[src/rtl/uart_tx_pkg.sv]
`default_nettype none
// ============================================================================
//  Module      : uart_tx_pkg
//  Description : Shared encodings for the UART transmit frame controller:
//                FSM state codes, parity type codes and line-level bit values.
//  Revision    : 1.0 - initial release
// ============================================================================
package uart_tx_pkg;

    // Frame controller state encoding (3-bit)
    typedef enum logic [2:0] {
        IDLE   = 3'd0,
        START  = 3'd1,
        DATA   = 3'd2,
        PARITY = 3'd3,
        STOP   = 3'd4
    } state_t;

    // Parity type selector values
    localparam logic PAR_EVEN = 1'b0;
    localparam logic PAR_ODD  = 1'b1;

    // Line levels for the framing bits
    localparam logic START_BIT = 1'b0;
    localparam logic STOP_BIT  = 1'b1;

    // Number of DATA cycles tolerated without ser_done before the frame is forced to STOP
    localparam logic [3:0] WD_LIMIT = 4'd8;

endpackage : uart_tx_pkg
`default_nettype wire

[src/rtl/uart_parity_calc.sv]
`default_nettype none
// ============================================================================
//  Module      : uart_parity_calc
//  Description : Combinational parity generator. Even parity yields the
//                xor-reduction of the data; odd parity yields its inverse.
//  Revision    : 1.0 - initial release
// ============================================================================
module uart_parity_calc
    import uart_tx_pkg::*;
#(
    parameter int DATA_WIDTH = 8
) (
    input  logic [DATA_WIDTH-1:0] data,
    input  logic                  par_typ,
    output logic                  par_bit
);

    logic w_xor_red;

    assign w_xor_red = ^data;

    // Select the reduction or its inverse according to the parity type
    always_comb begin
        par_bit = w_xor_red;
        if (par_typ == PAR_ODD) begin
            par_bit = ~w_xor_red;
        end else if (par_typ == PAR_EVEN) begin
            par_bit = w_xor_red;
        end
    end

endmodule : uart_parity_calc
`default_nettype wire

[src/rtl/uart_tx_frame_ctrl.sv]
`default_nettype none
// ============================================================================
//  Module      : uart_tx_frame_ctrl
//  Description : UART transmit frame controller. Accepts a byte, sequences
//                START / DATA / PARITY / STOP, drives the serializer enable
//                and the shared busy flag, and muxes the TX line.
//  Revision    : 1.0 - initial release
// ============================================================================
module uart_tx_frame_ctrl
    import uart_tx_pkg::*;
#(
    parameter int DATA_WIDTH = 8
) (
    input  logic                  clk,
    input  logic                  reset,
    input  logic [DATA_WIDTH-1:0] p_data,
    input  logic                  data_valid,
    input  logic                  par_en,
    input  logic                  par_typ,
    input  logic                  ser_data,
    input  logic                  ser_done,
    output logic                  ser_en,
    output logic                  busy,
    output logic                  tx_out
);

    state_t                  r_state;
    logic [DATA_WIDTH-1:0]   data_q;
    logic                    par_en_q;
    logic                    par_typ_q;
    logic                    frame_err_q;
    logic [3:0]              r_wd_cnt;
    logic                    r_par_bit;
    logic                    w_par_bit;

    // Parity is always derived from the shadow copy so mid-frame input changes cannot leak in
    uart_parity_calc #(
        .DATA_WIDTH (DATA_WIDTH)
    ) u_parity (
        .data    (data_q),
        .par_typ (par_typ_q),
        .par_bit (w_par_bit)
    );

    // Frame sequencer, shadow registers, DATA watchdog and registered parity bit
    always_ff @(posedge clk) begin
        if (reset) begin
            r_state     <= IDLE;
            data_q      <= '0;
            par_en_q    <= 1'b0;
            par_typ_q   <= 1'b0;
            frame_err_q <= 1'b0;
            r_wd_cnt    <= 4'd0;
            r_par_bit   <= 1'b0;
        end else begin
            // Shadow data is stable from START onward, so the registered copy is settled long before PARITY
            r_par_bit <= w_par_bit;
            case (r_state)
                IDLE: begin
                    if (data_valid) begin
                        data_q    <= p_data;
                        par_en_q  <= par_en;
                        par_typ_q <= par_typ;
                        r_state   <= START;
                    end
                end
                START: begin
                    r_wd_cnt <= 4'd0;
                    r_state  <= DATA;
                end
                DATA: begin
                    if (ser_done) begin
                        r_state <= par_en_q ? PARITY : STOP;
                    end else if (r_wd_cnt == WD_LIMIT) begin
                        // Ninth DATA cycle without ser_done: close the frame and flag it
                        r_state     <= STOP;
                        frame_err_q <= 1'b1;
                    end else begin
                        r_wd_cnt <= r_wd_cnt + 4'd1;
                    end
                end
                PARITY: begin
                    r_state <= STOP;
                end
                STOP: begin
                    r_state <= IDLE;
                end
                default: begin
                    r_state <= IDLE;
                end
            endcase
        end
    end

    // Serializer enable: START pre-loads bit0, DATA shifts until the last bit is presented
    always_comb begin
        ser_en = (r_state == START) || ((r_state == DATA) && !ser_done);
        busy   = (r_state != IDLE);
    end

    // TX line is a pure mux of registered sources selected by the registered state
    always_comb begin
        tx_out = STOP_BIT;
        case (r_state)
            IDLE:    tx_out = STOP_BIT;
            START:   tx_out = START_BIT;
            DATA:    tx_out = ser_data;
            PARITY:  tx_out = r_par_bit;
            STOP:    tx_out = STOP_BIT;
            default: tx_out = STOP_BIT;
        endcase
    end

endmodule : uart_tx_frame_ctrl
`default_nettype wire
[config.mk]
export PLATFORM = ihp-sg13g2
export DESIGN_NAME = uart_tx_frame_ctrl
export DESIGN_NICKNAME = d
export VERILOG_FILES = /design/src/rtl/uart_tx_pkg.sv /design/src/rtl/uart_parity_calc.sv /design/src/rtl/uart_tx_frame_ctrl.sv
export SDC_FILE = /design/constraint.sdc
export NUM_CORES = 1
export LEC_CHECK = 0
export ABC_AREA = 1
export BUFFER_PORTS_ARGS = -buffer_cell sg13g2_buf_2
export CAP_MARGIN = 30
export CORE_AREA = 24 24 87 90
export CTS_CLUSTER_DIAMETER = 150
export DETAILED_ROUTE_END_ITERATION = 12
export DIE_AREA = 0 0 111 114
export PLACE_DENSITY_LB_ADDON = 0.2
export SLEW_MARGIN = 20
export SYNTH_ARGS = -nofsm -noshare
export SYNTH_HDL_FRONTEND = slang
export SYNTH_SLANG_ARGS = --single-unit
[constraint.sdc]
create_clock -name clk -period 1.25 [get_ports clk]
set_input_delay 0.125 -clock clk [delete_from_list [all_inputs] [get_ports clk]]
set_output_delay 0.125 -clock clk [all_outputs]
set_load 0.05 [all_outputs]
==> results of run 1 <==
## final timing paths
path	startpoint	to	cells after the start
setup reg to reg	r_state[0]	par_typ_q	7
hold reg to reg	data_q[1]	data_q[1]	2
setup / recovery	r_state[1]	ser_en	5
hold / removal	reset	r_state[1]	2
## through the flow
stage                     total power, mW  hold WS (ns)
after floorplan                      1.25         0.178
after global placement               1.34         0.286
after detailed placement             1.36         0.290
after CTS                            1.57        0.0948
after global routing                 1.65        0.0786
final                                1.56        0.0910
## flip-flops by register name, indices dropped and copies added, names as in the netlist
name	flops
data_q	8
r_wd_cnt	4
r_state	3
par_en_q	1
par_typ_q	1
r_par_bit	1
## metal layers
metal	share of wire, %	GRT usage, %	routed length (µm)
Metal2	57	9.91	1750
Metal3	42	5.54	1280
Metal4	0.43	0	13
Metal5	0	0	0
## cell type report
type                       instances  area [µm²]
tie                               18         131
fill                             231        1680
multi-input combinational         79         742
sequential                        18         882
inverter                          23         132
clock buffer                       5        45.4
timing repair buffer              20         178
clock inverter                     2        10.9
## critical path, cell delays in order (launching register included)
cell	delay, ns
dfrbpq_1	0.22
inv_4	0.04
nor3_2	0.17
nand2_2	0.09
nand2_1	0.06
buf_2	0.16
## cell families (layout without fill, tap and decap cells)
| group | after synthesis | after routing | synth area share, % |
|---|---|---|---|
| other | 1 | 18 | 0.406 |
| flip-flops | 18 | 18 | 49.3 |
| buffers and inverters | 26 | 50 | 8.73 |
| AND/OR/NAND/NOR | 46 | 46 | 22.6 |
| XOR/XNOR | 7 | 7 | 5.69 |
| AO/OA/AOI/OAI | 26 | 26 | 13.2 |
## cell usage after synthesis (2+ instances only)
library cell,number
nor3_2,2
nand3_1,7
nor2b_1,3
xnor2_1,5
buf_1,2
nor2_2,2
a21oi_1,14
inv_1,21
o21ai_1,12
nor2_1,6
nor3_1,4
nand2_1,15
dfrbpq_1,18
nand2b_1,3
xor2_1,2
## report_power, final
part / internal, mW / switching [mW] / total [mW]
registers: 0.897 / 0.0407 / 0.937
clock network: 0.0844 / 0.134 / 0.218
logic: 0.155 / 0.251 / 0.406
total: 1.14 / 0.425 / 1.56
## cell usage in the layout (no fill, tap or decap), types with 2 or more instances in the layout
master	n
buf_2	23
nor3_1	4
nor3_2	2
buf_1	2
tiehi	18
o21ai_1	12
nand2b_1	3
inv_1	23
dfrbpq_1	18
nor2_1	6
xor2_1	2
nor2b_1	3
xnor2_1	5
nor2_2	2
nand2_1	15
a21oi_1	14
nand3_1	7
==> impl_metrics.toml, run 1 <==
[placement]
numPortBuffers = 17
hpwlAfterDp_um = 2500
placedInstanceArea_mm2 = 0.00206
dp_slack_ns = 0.207
gp_congestion = 0.502
placed_cells_incl_taps = 158

[sta]
fin_crit_ns = 1.06
final-hold-violation-count = 0
skew_ns = 0.00510
tns_ns = 0
drv_slew = 0
fin_crit_sh_pct = 85.1
fin_ws_ns = 0.186
setup_viol = 0
rsz0062_at_grt = "false"
fmax_mhz = 940
relSlewSlack_pct = 92.0
worstMarginPinSlew_ns = 0.201
drv_fanout = 0

[yosys]
postSynthAreaPerCell_um2 = 14.4
yosys_warnings = 1
syn_area_mm2 = 0.00179
synth_top_area_share_pct = 49.3
ys_ff_latch = 18
synth_area_leader_cell = "dfrbpq_1"
synth-main-ff-cell = "dfrbpq_1"
synthTopCellsByArea = "dfrbpq_1, a21oi_1, inv_1"
ys_seq_area_share_pct = 49.3
ys_types = 23
synthCells = 124

[cells_and_area]
nNetsFinal = 180
fin_cells = 165
n_antenna_cell = 0
area_growth_pct = 18.7
fin_area_mm2 = 0.00212
final_util_pct = 55.8
drive_above_1_share_pct = 18.8

[power]
ir_drop_mv = 4.92
p_leak_nw = 110
powerDensity_mw_per_mm2 = 736

[floorplanning]
die-area_mm2 = 0.0127
core_region_area_mm2 = 0.00380
die_w_um = 111
die_height_um = 114
io_pins = 18
n_tap_cell = 0
rows = 16
start_util_pct = 47.0

[route]
vias = 807
wire_per_inst_um = 18.4
drt_iter0_markers = 37
route.detailed.drc = 0
drt-vias-per-instance = 4.89
antenna_left = 0
first_pass_iters = 4
wirelength_um = 3040

[grt]
first_global_vias = 831
grt_usage_pct = 3.71
grt.overflow.total = 0
grt_max_degree = 9
antenna_found_initial = 0
grt_pass1_wl_um = 5050

[critical_path]
cp-end-kind = "output pin"
critPathKind = "reg -> out"
cp-start-kind = "register"
r2r_slack_ns = 0.20
required_ns = 1.12
worstPathMaxFanout = 6
cp.arrival_ns = 0.94

[clock_tree]
htreeDepth = 2
numClockSinks = 18
holdBufCountCts = 0
cts.repair.resized = 0
path_clk_slew_ns = 0.05
clk_path_buf_depth = 2
clk_latency_ns = 0.19
numCtsBuffers = 5
postCtsSetupBuffers = 0
cts_root_buf = "buf_2"
cts_tree = "built"

[run_status]
outcome = "finished, final reports clean"

[job]
drv_cap = 0

[min_path]
hold_class = "in -> reg"
(Power assumes the default switching activity.)
==> run 2: changes to the inputs <==
- CORE_AREA: 24 24 87 90 -> unset
- CORE_MARGIN: unset -> 24
- CORE_UTILIZATION: unset -> 45
- CTS_BUF_LIST: unset -> sg13g2_buf_8 sg13g2_buf_16
- DIE_AREA: 0 0 111 114 -> unset
- SKIP_LAST_GASP: unset -> 1
==> run 2 against run 1 <==
Net effect: maximum frequency increased by 2.6%; flip-flop and latch count is the same; worst setup slack gained 0.027 ns; largest power group unchanged; clock skew down 0.0022 ns; clock power increased by 110%; combinational power fell by 2%; critical path type is now reg -> reg; clock-buffer cell count unchanged.
==> impl_metrics.toml, run 2 (synthesis gave the netlist of run 1 again) <==
[route]
wire_per_inst_um = 16.7
drt_iter0_markers = 46
vias = 796
route.detailed.drc = 0
first_pass_iters = 4
wirelength_um = 2780
drt-vias-per-instance = 4.80
antenna_left = 0

[critical_path]
cp_slowest_cell = "dfrbpq_1"
reg2reg_depth = 7
r2r_end = "par_typ_q"
worstPathMaxFanout = 8
cp.arrival_ns = 1.05
rr_startpoint = "r_state[0]"
max_stage_delay_ns = 0.20
cp-end-kind = "register"
worstPathCellList = "inv_1, nand2_1, nor2_1, nand2_2, buf_1, o21ai_1, a21oi_1"
r2r_slack_ns = 0.21
required_ns = 1.26
critPathKind = "reg -> reg"
cp-start-kind = "register"

[cells_and_area]
drive_above_1_share_pct = 18.7
top_register = "data_q"
fillers = 229
multi_input_area_um2 = 746
fin_cells = 166
layout_common_cells = "inv_1, dfrbpq_1, tiehi"
n_antenna_cell = 0
regArea_um2 = 882
area_growth_pct = 23.2
fin_area_mm2 = 0.00220
nNetsFinal = 181
largest_reg_flops = 8
layout_commonest_cell = "inv_1"
reg_top3 = "data_q x8, r_wd_cnt x4, r_state x3"

[clock_tree]
path_clk_slew_ns = 0.03
postCtsSetupBuffers = 0
numClockSinks = 18
cts_root_buf = "buf_8"
clk_latency_ns = 0.14
cts.repair.resized = 0
htreeDepth = 2
numCtsBuffers = 5
cts_tree = "built"
clk_path_buf_depth = 2
holdBufCountCts = 0

[sta]
final-hold-violation-count = 0
worstMarginPinSlew_ns = 0.218
skew_ns = 0.00289
drv_slew = 0
relSlewSlack_pct = 91.3
fmax_mhz = 964
fin_crit_ns = 1.04
fin_crit_sh_pct = 82.9
fin_ws_ns = 0.213
tns_ns = 0
drv_fanout = 0
rsz0062_at_grt = "false"
setup_viol = 0

[grt]
grt_max_degree = 9
antenna_found_initial = 0
first_global_vias = 861
grt_pass1_wl_um = 4740
grt_usage_pct = 3.48
grt.overflow.total = 0

[power]
powerDensity_mw_per_mm2 = 815
total_power_mw = 1.79
p_leak_nw = 108
ir_drop_mv = 7.31

[floorplanning]
die_w_um = 111
io_pins = 18
n_tap_cell = 0
start_util_pct = 47.0
core_region_area_mm2 = 0.00380
die_height_um = 111
die-area_mm2 = 0.0123
rows = 16

[placement]
hpwlAfterDp_um = 2220
placedInstanceArea_mm2 = 0.00207
numPortBuffers = 17
gp_congestion = 0.490
placed_cells_incl_taps = 159
dp_slack_ns = 0.172

[run_status]
outcome = "finished, final reports clean"

[min_path]
hold_path_end = "r_state[1]"
holdPathStages = 2
hp-start = "reset"
hold_class = "in -> reg"

[job]
drv_cap = 0
==> run 2: changes by cell type in the layout (fill, tap and decap cells not counted) <==
cell,delta
nand2_1,-1
nand2_2,+1
buf_8,+5
buf_2,-6
buf_1,+2
==> run 2: worst max path at each step <==
stage | start | to | slack [ns] | cells after the start
6_report | r_state[0] | par_typ_q | 0.21 | 7
5_1_grt | r_state[0] | data_q[1] | 0.08 | 7
4_1_cts | r_state[0] | data_q[1] | 0.16 | 7
3_5_place_dp | r_state[0] | data_q[1] | 0.17 | 7
3_3_place_gp | r_state[1] | data_q[0] | 0.24 | 7
2_1_floorplan | r_state[1] | r_wd_cnt[3] | 0.25 | 8
==> run 2: cell type report <==
| class | count | share of cell area, % |
|---|---|---|
| clock buffer | 5 | 5.35 |
| clock inverter | 2 | 0.494 |
| inverter | 23 | 6.01 |
| multi-input combinational | 79 | 33.9 |
| sequential | 18 | 40.0 |
| tie | 18 | 5.93 |
| timing repair buffer | 21 | 8.32 |
==> run 2: through the flow <==
step | hold WS [ns] | util, %
after floorplan | 0.178 | -
after global placement | 0.283 | 54.4
after detailed placement | 0.285 | 54.4
after CTS | 0.153 | 57.8
after global routing | 0.165 | 57.9
final | 0.157 | 57.9
==> run 2: critical path: cells and delay by family (launching register included) <==
family,cells,cell delay (ns)
flops,1,0.20
simple gates,3,0.33
buf+inv,2,0.23
compound gates,2,0.15
==> run 2: power breakdown <==
part           internal, mW  switching [mW]
Clock                 0.299           0.152
Sequential            0.904          0.0405
Combinational         0.156           0.243
Total                  1.36           0.435
==> run 2: layer usage <==
metal / wire (µm) / part of all wire [%] / GRT usage (%)
Metal5: 0 / 0 / 0
Metal4: 24 / 0.86 / 0
Metal3: 1190 / 43 / 5.44
Metal2: 1560 / 56 / 8.91
==> run 3: changes to the inputs <==
- clock period: 1.25 -> 0.96 ns (I/O delays scaled with it)
==> run 3 against run 2 <==
Net effect: worst setup slack worse by 0.20 ns; routed wire length up 12%; via count rose by 4.0%; global-route usage grew 0.31 points; flip-flop and latch count unchanged; critical path depth grew 1; highest routed layer unchanged; critical path type unchanged; sequential power up 30%; worst hold slack worse by 0.025 ns.
==> impl_metrics.toml, run 3 (synthesis gave the netlist of run 1 again) <==
[critical_path]
worstPathCellList = "inv_4, nor3_2, buf_2, buf_2, nand3_1, nor2_2, a21oi_1, nor2_1"
cp-start-kind = "register"
critPathKind = "reg -> reg"
cpMostUsedCell = "buf_2"
reg2reg_depth = 8
required_ns = 0.98
cp_slowest_cell = "dfrbpq_2"
max_stage_delay_ns = 0.20
cp.arrival_ns = 0.96
cp-end-kind = "register"
worstPathMaxFanout = 4

[clock_tree]
htreeDepth = 2
clk_path_buf_depth = 2
holdBufCountCts = 0
cts_tree = "built"
clk_latency_ns = 0.14
path_clk_slew_ns = 0.03
cts_root_buf = "buf_8"
numClockSinks = 18
numCtsBuffers = 5

[cells_and_area]
reg_top3 = "data_q x8, r_wd_cnt x4, r_state x3"
top_register = "data_q"
largest_reg_flops = 8
fin_cells = 173
area_growth_pct = 28.9
drive_above_1_share_pct = 25.4
n_antenna_cell = 0
nNetsFinal = 188
layout_common_cells = "inv_1, buf_2, tiehi"
layout_commonest_cell = "inv_1"

[floorplanning]
start_util_pct = 47.0
io_pins = 18
die_w_um = 111
die_height_um = 111
n_tap_cell = 0
die-area_mm2 = 0.0123
rows = 16
core_region_area_mm2 = 0.00380

[route]
route.detailed.drc = 0
drt_iter0_markers = 41
antenna_left = 0
drt-vias-per-instance = 4.79
wire_per_inst_um = 17.9
vias = 828
first_pass_iters = 4
wirelength_um = 3110

[grt]
grt.overflow.total = 0
first_global_vias = 837
grt_pass1_wl_um = 5000
grt_max_degree = 9
antenna_found_initial = 0
grt_usage_pct = 3.79

[min_path]
holdPathStages = 2
hold_class = "in -> reg"

[sta]
drv_slew = 0
fin_crit_ns = 0.945
setup_viol = 0
relSlewSlack_pct = 94.3
drv_fanout = 0
final-hold-violation-count = 0
fin_crit_sh_pct = 98.4
hold_ws_ns = 0.132
rsz0062_at_grt = "true"
skew_ns = 0.00175
worstMarginPinSlew_ns = 0.142
fmax_mhz = 1060

[power]
p_leak_nw = 103
total_power_mw = 2.41
ir_drop_mv = 7.27
powerDensity_mw_per_mm2 = 1050

[job]
drv_cap = 0

[placement]
numPortBuffers = 17
placed_cells_incl_taps = 162
hpwlAfterDp_um = 2470
gp_congestion = 0.485

[run_status]
outcome = "finished, final reports clean"
[run 3: cell types whose count changed in the layout (fill, tap and decap cells not counted), moves of 2 or more]
cell,before,now
buf_1,4,6
buf_2,17,20
buf_4,0,2
nand2_1,14,11
nand2_2,2,5
nor2_1,6,4
nor2_2,2,4
[run 3: metal layers]
| metal | wire length [µm] | GRT usage (%) | up-vias | share of wire, % |
|---|---|---|---|---|
| Metal1 | - | - | 486 | - |
| Metal3 | 1270 | 5.90 | 8 | 41 |
| Metal4 | 21 | 0 | 0 | 0.68 |
| Metal2 | 1810 | 9.72 | 334 | 58 |
| Metal5 | 0 | 0 | - | 0 |
[run 3: path summary, 6_finish.rpt]
| check | startpoint | slack (ns) | endpoint |
|---|---|---|---|
| worst max-delay path | r_state[1] | 0.02 | r_wd_cnt[1] |
| worst min-delay path | reset | 0.13 | r_wd_cnt[1] |
| worst max register to register | r_state[1] | 0.02 | r_wd_cnt[1] |
| worst min register to register | par_en_q | 0.29 | par_en_q |
[run 3: through the flow]
stage | setup WS, ns | utilization [%] | TNS [ns] | cell area [µm²]
3_5_place_dp | 0.0219 | 55.2 | 0 | 2100
4_1_cts | 0.00625 | 59.0 | 0 | 2240
2_1_floorplan | 0.0482 | - | 0 | 1910
5_1_grt | -0.0467 | 60.6 | -0.258 | 2300
3_3_place_gp | 0.0572 | 55.2 | 0 | 2100
6_report | 0.0151 | 60.6 | 0 | 2300
[run 3: report_power, final]
group	internal [mW]	switching, mW
clock network	0.389	0.208
logic	0.244	0.340
registers	1.18	0.0547
[run 3: what timing repair did]
item	in CTS	in global routing
setup buffers	1	3
pin swaps	0	4
gates resized for setup	2	10
setup endpoints to repair	1	15
[run 3: layout make-up]
type | count | area [µm²]
tie | 18 | 131
timing repair buffer | 28 | 254
multi-input combinational | 79 | 775
clock buffer | 5 | 118
clock inverter | 2 | 10.9
fill | 220 | 1500
sequential | 18 | 884
inverter | 23 | 132
[run 3: worst max-delay path: cells and delay by family, from the launching register on]
family,cells,cell delay (ns)
buffers and inverters,3,0.25
and+or+nand+nor,4,0.36
AOI/OAI and AO/OA,1,0.04
DFF,1,0.20
